## config.mk

```make
export PLATFORM = ihp-sg13g2
export DESIGN_NAME = ro_meas_ctrl
export DESIGN_NICKNAME = d
export VERILOG_FILES = /design/src/rtl/ro_meas_pkg.sv /design/src/rtl/ro_edge_sync.sv /design/src/rtl/ro_meas_ctrl.sv
export SDC_FILE = /design/constraint.sdc
export NUM_CORES = 1
export LEC_CHECK = 0
export BUFFER_PORTS_ARGS = -buffer_cell sg13g2_buf_2
export CORE_ASPECT_RATIO = 1.5
export CORE_MARGIN = 20
export CORE_UTILIZATION = 57
export DETAILED_ROUTE_END_ITERATION = 8
export GPL_ROUTABILITY_DRIVEN = 1
export PLACE_DENSITY_LB_ADDON = 0.3
export SLEW_MARGIN = 20
export SYNTH_ARGS = -nofsm -noshare
export SYNTH_HDL_FRONTEND = slang
export SYNTH_SLANG_ARGS = --single-unit
```

## constraint.sdc

```tcl
create_clock -name clk -period 1.82 [get_ports clk]
set_clock_uncertainty 0.15 [all_clocks]
set_input_delay 0.364 -clock clk [delete_from_list [all_inputs] [get_ports clk]]
set_output_delay 0.364 -clock clk [all_outputs]
set_load 0.02 [all_outputs]
```

## src/rtl/ro_meas_pkg.sv

```systemverilog
// Shared types and helpers for the ring-oscillator measurement sequencer.
package ro_meas_pkg;

    // state | meaning
    // IDLE    | all rings disabled, waiting for a start request
    // SETTLE  | selected ring enabled, letting it and the synchronizer settle
    // MEASURE | gate window open, counting synchronized rising edges
    // FINISH  | ring disabled, result valid, done pulsed for one cycle
    typedef enum logic [1:0] {
        IDLE    = 2'd0,
        SETTLE  = 2'd1,
        MEASURE = 2'd2,
        FINISH  = 2'd3
    } measState_t;

    localparam int DEFAULT_SETTLE_CYC = 8;

    // Ring-select width; a single ring still gets a 1-bit select.
    function automatic int selWidth(input int n);
        return (n > 1) ? $clog2(n) : 1;
    endfunction

endpackage

```

## src/rtl/ro_edge_sync.sv

```systemverilog
// Two-flop synchronizer for one ring output, plus a third flop that turns
// the synchronized level into a single-cycle rising-edge pulse.
module ro_edge_sync (
    input  logic clk,
    input  logic reset,
    input  logic asyncIn,
    output logic risePulse
);

    logic sync1;
    logic sync2;
    logic sync3;

    // Shift the raw ring output through the synchronizer and compare stage.
    always_ff @(posedge clk) begin
        if (reset) begin
            sync1 <= 1'b0;
            sync2 <= 1'b0;
            sync3 <= 1'b0;
        end else begin
            sync1 <= asyncIn;
            sync2 <= sync1;
            sync3 <= sync2;
        end
    end

    assign risePulse = sync2 & ~sync3;

endmodule

```

## src/rtl/ro_meas_ctrl.sv

```systemverilog
// Ring-oscillator measurement sequencer: enables one ring at a time, waits
// for it to settle, counts its rising edges over a gate window of clk
// cycles, reports the count and disables the ring again.
//
// state | meaning
// IDLE    | all rings off; a valid start enables a ring, a bad sel flags sel_err
// SETTLE  | ring on, edges ignored while the ring and synchronizer settle
// MEASURE | gate down-counter running, synchronized edges counted (saturating)
// FINISH  | ring off, busy low, done high for this one cycle
module ro_meas_ctrl
    import ro_meas_pkg::*;
#(
    parameter  int N_RO       = 2,
    parameter  int GATE_W     = 16,
    parameter  int CNT_W      = 16,
    parameter  int SETTLE_CYC = DEFAULT_SETTLE_CYC,
    localparam int SEL_W      = selWidth(N_RO)
) (
    input  logic              clk,
    input  logic              reset,
    input  logic              start,
    input  logic [SEL_W-1:0]  sel,
    input  logic [GATE_W-1:0] gate_cycles,
    input  logic [N_RO-1:0]   ro_clk,
    output logic [N_RO-1:0]   ro_en,
    output logic              busy,
    output logic              done,
    output logic [CNT_W-1:0]  count,
    output logic              overflow,
    output logic              sel_err
);

    localparam int                SCNT_W      = $clog2(SETTLE_CYC) + 1;
    localparam logic [SCNT_W-1:0] SETTLE_LOAD = SCNT_W'(SETTLE_CYC - 1);
    localparam logic [SEL_W:0]    SEL_LIMIT   = (SEL_W + 1)'(N_RO);
    localparam logic [CNT_W-1:0]  CNT_MAX     = '1;

    measState_t        state;
    measState_t        stateNext;
    logic [SEL_W-1:0]  selReg;
    logic [GATE_W-1:0] gateReg;
    logic [GATE_W-1:0] gateCnt;
    logic [SCNT_W-1:0] settleCnt;
    logic [N_RO-1:0]   enReg;
    logic [N_RO-1:0]   enOneHot;
    logic [CNT_W-1:0]  countReg;
    logic              overflowReg;
    logic              selErrReg;
    logic              errDone;
    logic              accept;
    logic              errStart;
    logic              selBad;
    logic              settleZero;
    logic              gateZero;
    logic              loadGate;
    logic              countEn;
    logic              edgePulse;

    assign selBad     = ({1'b0, sel} >= SEL_LIMIT);
    assign enOneHot   = N_RO'(1) << sel;
    assign settleZero = (settleCnt == '0);
    assign gateZero   = (gateCnt == '0);
    assign loadGate   = (state == SETTLE) && settleZero;
    assign countEn    = (state == MEASURE) && !gateZero && edgePulse;

    // selReg only changes on an accepted start, so the mux is static while busy.
    ro_edge_sync u_edgeSync (
        .clk       (clk),
        .reset     (reset),
        .asyncIn   (ro_clk[selReg]),
        .risePulse (edgePulse)
    );

    // State register.
    always_ff @(posedge clk) begin
        if (reset) begin
            state <= IDLE;
        end else begin
            state <= stateNext;
        end
    end

    // Next-state decode; a start during the error done pulse is ignored too.
    always_comb begin
        stateNext = state;
        accept    = 1'b0;
        errStart  = 1'b0;
        case (state)
            IDLE: begin
                if (start && !errDone) begin
                    if (selBad) begin
                        errStart = 1'b1;
                    end else begin
                        accept    = 1'b1;
                        stateNext = SETTLE;
                    end
                end
            end
            SETTLE:  if (settleZero) stateNext = MEASURE;
            MEASURE: if (gateZero) stateNext = FINISH;
            FINISH:  stateNext = IDLE;
            default: stateNext = IDLE;
        endcase
    end

    // Latches, timers, ring enable and the saturating edge counter.
    always_ff @(posedge clk) begin
        if (reset) begin
            selReg      <= '0;
            gateReg     <= '0;
            gateCnt     <= '0;
            settleCnt   <= '0;
            enReg       <= '0;
            countReg    <= '0;
            overflowReg <= 1'b0;
            selErrReg   <= 1'b0;
            errDone     <= 1'b0;
        end else begin
            errDone <= errStart;
            if (errStart) begin
                selErrReg <= 1'b1;
                countReg  <= '0;
            end
            if (accept) begin
                selReg    <= sel;
                gateReg   <= gate_cycles;
                settleCnt <= SETTLE_LOAD;
                enReg     <= enOneHot;
                selErrReg <= 1'b0;
            end
            if ((state == SETTLE) && !settleZero) begin
                settleCnt <= settleCnt - 1'b1;
            end
            if (loadGate) begin
                gateCnt     <= gateReg;
                countReg    <= '0;
                overflowReg <= 1'b0;
            end
            if (state == MEASURE) begin
                if (gateZero) begin
                    enReg <= '0;
                end else begin
                    gateCnt <= gateCnt - 1'b1;
                end
            end
            // An edge arriving with the counter already full is a lost edge.
            if (countEn) begin
                if (countReg == CNT_MAX) begin
                    overflowReg <= 1'b1;
                end else begin
                    countReg <= countReg + 1'b1;
                end
            end
        end
    end

    assign ro_en    = enReg;
    assign busy     = (state == SETTLE) || (state == MEASURE);
    assign done     = (state == FINISH) || errDone;
    assign count    = countReg;
    assign overflow = overflowReg;
    assign sel_err  = selErrReg;

endmodule

```

==> results of run 1 <==
## cells in the final DEF (no fill, tap or decap), drive strengths merged
master and count:
buf 86, dfrbpq 61, tiehi 61, a21oi 53, nand2 50, nor2 30
o21ai 19, nor3 18, inv 14, nand3 13, and2 11, nor2b 9
a22oi 9, nand2b 8, a221oi 7, and3 6, nor4 6, or4 3
or2 3, nand4 3, a21o 3, xor2 2, and4 2, or3 1
mux2 1, nand3b 1, xnor2 1, tielo 1
## stage by stage
step	cell area, µm²	hold slack, ps	cells	utilization, %
after floorplan	6020	96.4	409	-
after global placement	6480	109	462	68.6
after detailed placement	6480	114	462	68.6
after CTS	6890	35.7	482	72.9
after global routing	6890	17.5	482	72.9
final	6890	48.0	482	72.9
## kinds of logic after synthesis
group,after synthesis,synth area share [%]
AOI/OAI and AO/OA,91,16.1
xor gates and xnor gates,3,0.780
buffers and inverters,27,3.18
DFF,61,53.5
muxes,1,0.325
other,2,0.260
and+or+nand+nor,164,25.8
## area by class of cell
cell class,instances,area [µm²]
clock buffers,17,392
flip-flops and latches,61,2990
repair buffers,69,581
multi-input cells,259,2400
fillers,431,2560
inverters,11,59.9
clock inverters,3,16.3
tie cells,62,450
## path summary, 6_finish.rpt
check                endpoint  slack (ps)  cells after the start
min               gateReg[14]          50                      3
min reg2reg  u_edgeSync.sync2         110                      1
max                      busy         180                      4
max reg2reg         count[14]         190                      6
## report_power, final
| part | switching (mW) | internal, mW |
|---|---|---|
| registers | 0.0542 | 1.95 |
| logic | 0.318 | 0.184 |
| clock network | 0.369 | 0.666 |
| total | 0.741 | 2.80 |
## layer usage
metal	track usage (%)	vias to the layer above	share of wire, %
Metal5	0	-	0
Metal4	0.407	0	5.2
Metal3	9.83	94	35
Metal2	22.1	1233	60
Metal1	-	1476	-
## critical path: stages (launching register included)
cell	delay, ps
dfrbpq_1	220
nand2b_1	230
buf_1	160
nand2_1	60
buf_2	110
## flip-flops by register name, indices dropped and copies added (netlist names), 2 cells and up
| signal | cells |
|---|---|
| count | 16 |
| ro_en | 2 |
| gateReg | 16 |
| gateCnt | 16 |
| state | 2 |
| settleCnt | 4 |
==> flow_summary.ini, run 1 <==
[outcome]
outcome = finished, violations left
violations = max-fanout violations

[cts]
hold_buffers = 0
clock_latency_ps = 330
cts_resized = 0
clock_sinks = 61
cts_tree = built
cts_setup_buffers = 0
ctsLongestPathBuffers = 2
cts_buffers = 17
cts-root-buf = buf_4
clk_pin_slew_worst_paths_ps = 30
htreeDepth = 4

[job]
maxCapViolations = 0

[cells_and_area]
area_growth_pct = 23.4
n_antenna_cell = 0
nets = 503
drive_gt1_share_pct = 13.9

[sta]
final_hold_viol_count = 0
max_slew_margin_pct = 84.1
tightest_slew_ps = 398
worst_slack_ps = 184
post-route-min-period_ps = 1640
fin_crit_sh_pct = 89.9
drv_fanout = 1
setup_tns_ps = 0
maxSlewViolCount = 0
finalSetupViolCount = 0
grt_setup_unrepaired = no
fmax_ghz = 0.611

[floorplanning]
coreArea_um2 = 9450
start_util_pct = 59.1
die_h_um = 161
die_area_um2 = 19500
fp.dieW_um = 121
taps = 0
fp-row-count = 31
boundaryPins = 44

[critical_path]
timing.rr.start = gateCnt[11]
path_class = flip-flop to output pin
worstSetupStartpoint = state[1]
end_kind = output pin
crit_path_start_kind = flip-flop
cp.arrival_ps = 1120
cp_data_required_time_ps = 1310
worstPathMaxFanout = 7

[placed_design]
place_congestion = 0.482
place_hpwl_um = 8450
io_buffer_count = 42
place_ws_ps = 234

[synthesis]
synth_commonest_cells = 61 x dfrbpq_1, 51 x a21oi_1, 50 x nand2_1
avgSynthCellArea_um2 = 16.0
ys_warn_count = 1
synth_area_um2 = 5580
netlist_instances = 349
synthTopCellsByArea = dfrbpq_1 54%, a21oi_1 8.3%, nand2_1 6.5%, nor2_1 3.6%, o21ai_1 3.1%
ys_ff_latch = 61
yosysSeqAreaShare_pct = 53.5
ys.flop_type = dfrbpq_1
synth.distinct_cells = 33
synth_area_leader_cell = dfrbpq_1
synth.top_cell.area_share_pct = 53.5
synth_most_common_cell = dfrbpq_1

[routing]
routed-wl-metal3_um = 3680
wl_metal2_um = 6290
drc = 0
drt_first_pass_iters = 5
post_drt_via_cell_ratio = 5.82
first_iter_violations = 161
wl_metal4_um = 552
postRouteAntennaNets = 0
avgRoutedWirePerCell_um = 21.8
vias = 2803
wl_um = 10500

[pwr]
total_power_mw = 3.54
vdd_ir_drop_max_mv = 10.7
p_leak_nw = 196
cellPowerDensity_nw_per_um2 = 514

[global_routing]
antenna_found_initial = 0
grt_pass1_vias = 2584
grt_first_pass_wirelength_um = 16300
track_usage_pct = 7.73
overflow = 0
grt_start_max_net_pins = 17

[worst_hold_path]
hold_start = gate_cycles[14]
hold_path_class = primary input to flip-flop
No activity file was read; power rests on OpenSTA's default activity.
==> run 2: changes to the inputs <==
--- a/config.mk
+++ b/config.mk
@@ -6,11 +6,13 @@
 export NUM_CORES = 1
 export LEC_CHECK = 0
 export BUFFER_PORTS_ARGS = -buffer_cell sg13g2_buf_2
+export CAP_MARGIN = 25
 export CORE_ASPECT_RATIO = 1.5
 export CORE_MARGIN = 20
 export CORE_UTILIZATION = 57
 export DETAILED_ROUTE_END_ITERATION = 8
 export GPL_ROUTABILITY_DRIVEN = 1
+export MAX_ROUTING_LAYER = Metal4
 export PLACE_DENSITY_LB_ADDON = 0.3
 export SLEW_MARGIN = 20
 export SYNTH_ARGS = -nofsm -noshare
==> run 2 against run 1 <==
Effect of this change:
- the run still ends with max-fanout violations unresolved
- clock power barely moved
- combinational power barely moved
- first-iteration DRC count rose by 22%
- die area did not move
- maximum frequency rose by 0.61%
- critical path type unchanged
- largest power group unchanged
==> flow_summary.ini, run 2 (synthesis results as in run 1) <==
[outcome]
outcome = finished, violations left
violations = max-fanout violations

[global_routing]
overflow = 0
grt_start_max_net_pins = 17
track_usage_pct = 10.7
grt_first_pass_wirelength_um = 16400
antenna_found_initial = 0
grt_pass1_vias = 2595

[cells_and_area]
utilization_pct = 72.9
nFillCells = 431
area_growth_pct = 23.4
n_antenna_cell = 0
fin_cells = 482
nets = 503
layout_common_cells = 61 x dfrbpq_1, 61 x tiehi, 51 x a21oi_1
drive_gt1_share_pct = 13.9

[placed_design]
place_ws_ps = 234
place_congestion = 0.596
io_buffer_count = 42
place_inst = 462
place_hpwl_um = 8450

[worst_hold_path]
whs_path_depth = 3
hold_path_class = primary input to flip-flop

[floorplanning]
fp-row-count = 31
taps = 0
start_util_pct = 59.1
fp.dieW_um = 121
die_area_um2 = 19500
boundaryPins = 44
die_h_um = 161
coreArea_um2 = 9450

[cts]
clock_sinks = 61
htreeDepth = 4
cts_buffers = 17
cts_tree = built
clk_pin_slew_worst_paths_ps = 30
hold_buffers = 0
clock_latency_ps = 330
cts_setup_buffers = 0
cts-root-buf = buf_4
cts_resized = 0
ctsLongestPathBuffers = 2

[sta]
finalSetupViolCount = 0
worst_slack_ps = 194
maxSlewViolCount = 0
grt_setup_unrepaired = no
fmax_ghz = 0.615
post-route-min-period_ps = 1630
max_slew_margin_pct = 84.4
setup_tns_ps = 0
final_hold_viol_count = 0
drv_fanout = 1
fin_crit_sh_pct = 89.3
tightest_slew_ps = 391

[critical_path]
cp.arrival_ps = 1110
end_kind = output pin
r2r_cells = 6
cp_data_required_time_ps = 1310
worstPathMaxFanout = 7
path_class = flip-flop to output pin
crit_path_start_kind = flip-flop

[routing]
avgRoutedWirePerCell_um = 21.8
drt_first_pass_iters = 4
post_drt_via_cell_ratio = 5.73
first_iter_violations = 197
drc = 0
vias = 2764
wl_um = 10500
postRouteAntennaNets = 0

[pwr]
total_power_mw = 3.54
vdd_ir_drop_max_mv = 10.7
p_leak_nw = 196
cellPowerDensity_nw_per_um2 = 513

[job]
maxCapViolations = 0
run 2: cell counts in the layout (fill, tap and decap cells not counted):
Identical to the previous run, type by type.
run 2: metrics by stage:
| stage | instance area, µm² | hold WS, ps |
|---|---|---|
| floorplan | 6020 | 96.4 |
| global placement | 6480 | 109 |
| detailed placement | 6480 | 114 |
| CTS | 6890 | 35.7 |
| global route | 6890 | 24.0 |
| finish | 6890 | 48.4 |
run 2: worst max-delay path, stage by stage (launching register included):
cell and delay [ps]:
dfrbpq_1 220, nand2b_1 230, buf_1 160, nand2_1 60, buf_2 110
run 2: cell type report:
| type | count | area, µm² | share of cell area [%] |
|---|---|---|---|
| Tie cell | 62 | 450 | 6.53 |
| Clock buffer | 17 | 392 | 5.69 |
| Sequential cell | 61 | 2990 | 43.4 |
| Timing Repair Buffer | 69 | 581 | 8.43 |
| Clock inverter | 3 | 16.3 | 0.237 |
| Multi-Input combinational cell | 259 | 2400 | 34.9 |
| Inverter | 11 | 59.9 | 0.869 |
run 2: power breakdown:
group / switching, mW / internal (mW)
clock network: 0.366 / 0.666
logic: 0.316 / 0.184
registers: 0.0544 / 1.95
total: 0.736 / 2.80
run 2: metal layers:
layer / vias up / GRT usage (%) / part of all wire, % / wire length, µm
Metal1: 1474 / - / - / -
Metal2: 1199 / 22.0 / 59 / 6250
Metal3: 91 / 9.87 / 35 / 3660
Metal4: 0 / 0.431 / 5.8 / 612
Metal5: - / - / 0 / 0
run 2: path summary, 6_finish.rpt:
| path | from | end | slack, ps |
|---|---|---|---|
| hold reg to reg | u_edgeSync.sync1 | u_edgeSync.sync2 | 120 |
| hold / removal | gate_cycles[14] | gateReg[14] | 50 |
| setup reg to reg | gateCnt[11] | count[14] | 190 |
| setup / recovery | state[1] | busy | 190 |
==> run 3: changes to the inputs <==
==> constraint.sdc (replaced) <==
create_clock -name clk -period 1.8 [get_ports clk]
set_clock_uncertainty 0.15 [all_clocks]
set_input_delay 0.36 -clock clk [delete_from_list [all_inputs] [get_ports clk]]
set_output_delay 0.36 -clock clk [all_outputs]
set_load 0.02 [all_outputs]
==> run 3 against run 2 <==
Effect of this change:
- the run still ends with max-fanout violations unresolved
- critical path depth up 2
- power up 1.0%
- worst hold slack better by 10 ps
- cell area about the same
- cell count unchanged
- count of clock-buffer cells in the layout unchanged
- register-to-register slack worse by 80 ps
- first-iteration DRC count down 22%
- combinational power up 1%
- flip-flop and latch count unchanged
- global-route usage up 0.11 points
- die area unchanged
- highest routed layer unchanged
==> flow_summary.ini, run 3 (synthesis results as in run 1) <==
[outcome]
outcome = finished, violations left
violations = max-fanout violations

[placed_design]
place_ws_ps = 149
place_congestion = 0.593
postPlaceCellArea_um2 = 6480
place_hpwl_um = 8420
io_buffer_count = 42

[sta]
fin_crit_sh_pct = 93.7
post-route-min-period_ps = 1690
final_hold_viol_count = 0
fmax_ghz = 0.593
max_slew_margin_pct = 85.1
finalSetupViolCount = 0
worst_slack_ps = 113
tightest_slew_ps = 374
setup_tns_ps = 0
grt_setup_unrepaired = no
maxSlewViolCount = 0
drv_fanout = 1

[floorplanning]
die_area_um2 = 19500
start_util_pct = 59.1
fp.dieW_um = 121
die_h_um = 161
coreArea_um2 = 9450
taps = 0
boundaryPins = 44
fp-row-count = 31

[routing]
vias = 2832
drt_first_pass_iters = 4
avgRoutedWirePerCell_um = 21.8
drc = 0
first_iter_violations = 154
postRouteAntennaNets = 0
wl_um = 10500
post_drt_via_cell_ratio = 5.88

[global_routing]
antenna_found_initial = 0
grt_pass1_vias = 2744
track_usage_pct = 10.8
overflow = 0
grt_first_pass_wirelength_um = 17000
grt_start_max_net_pins = 17

[pwr]
swShare_pct = 20.8
vdd_ir_drop_max_mv = 8.15
seq_power_share_pct = 56.8
cellPowerDensity_nw_per_um2 = 519
p_leak_nw = 191
power_frac_clock_pct = 29.0
internal_power_mw = 2.83
pwr-share-comb_pct = 14.2
switchingPower_mw = 0.743

[critical_path]
worstPathMaxFanout = 8
crit_path_start_kind = flip-flop
path_class = flip-flop to flip-flop
end_kind = flip-flop
cp.arrival_ps = 1730
cp_data_required_time_ps = 1840

[cts]
cts_resized = 0
hold_buffers = 0
cts_buffers = 17
cts-root-buf = buf_4
clock_latency_ps = 320
cts_tree = built
cts_setup_buffers = 0
clock_sinks = 61
clk_pin_slew_worst_paths_ps = 30
htreeDepth = 4
ctsLongestPathBuffers = 2

[cells_and_area]
drive_gt1_share_pct = 13.7
seq_area_um2 = 2990
multi_input_area_um2 = 2400
layout_common_cells = 61 x dfrbpq_1, 61 x tiehi, 51 x a21oi_1
nets = 503
nFillCells = 457
n_antenna_cell = 0
final_cell_area_um2 = 6890
area_growth_pct = 23.4

[worst_hold_path]
hold_path_class = primary input to flip-flop

[job]
maxCapViolations = 0
-- run 3: changes by cell type in the layout (fill, tap and decap cells not counted) --
| cell | change |
|---|---|
| buf_2 | -1 |
| buf_1 | +1 |
-- run 3: power by group through the flow --
stage	Combinational, mW	Clock [mW]	Sequential, mW
2_1_floorplan	0.362	0	2.03
3_3_place_gp	0.481	0	2.04
3_5_place_dp	0.498	0	2.05
4_1_cts	0.502	1.06	2.03
5_1_grt	0.566	1.11	2.04
6_report	0.507	1.04	2.03
-- run 3: routing by layer --
layer / vias up / routed length (µm) / GRT usage (%)
Metal5: - / 0 / -
Metal4: 0 / 643 / 0.144
Metal1: 1480 / - / -
Metal2: 1242 / 6030 / 22.0
Metal3: 110 / 3850 / 10.4
-- run 3: layout make-up --
type / count / area share (%)
multi-input combinational: 259 / 34.9
clock buffer: 17 / 5.69
clock inverter: 3 / 0.237
tie: 62 / 6.53
sequential: 61 / 43.4
inverter: 11 / 0.869
timing repair buffer: 69 / 8.40
-- run 3: path summary, 6_finish.rpt --
path	startpoint	endpoint	slack [ps]	cells past startpoint
setup / recovery	gateCnt[11]	gateCnt[1]	110	6
hold / removal	gate_cycles[11]	gateReg[11]	60	3
setup reg to reg	gateCnt[11]	gateCnt[1]	110	6
hold reg to reg	u_edgeSync.sync1	u_edgeSync.sync2	110	1
-- run 3: critical path, cell delays in order, from the launching register on --
cell      delay (ps)
dfrbpq_1         230
or4_1            300
nor2_1           260
a21oi_2          220
nor2_2           170
o21ai_1          120
a21oi_1          100
-- run 3: metrics by stage --
stage	util, %	power (mW)	hold slack, ps	cells
global placement	68.6	2.52	105	462
floorplan	-	2.39	96.4	409
CTS	72.9	3.59	42.8	482
finish	72.9	3.57	58.4	482
detailed placement	68.6	2.54	104	462
global route	72.9	3.71	30.5	482
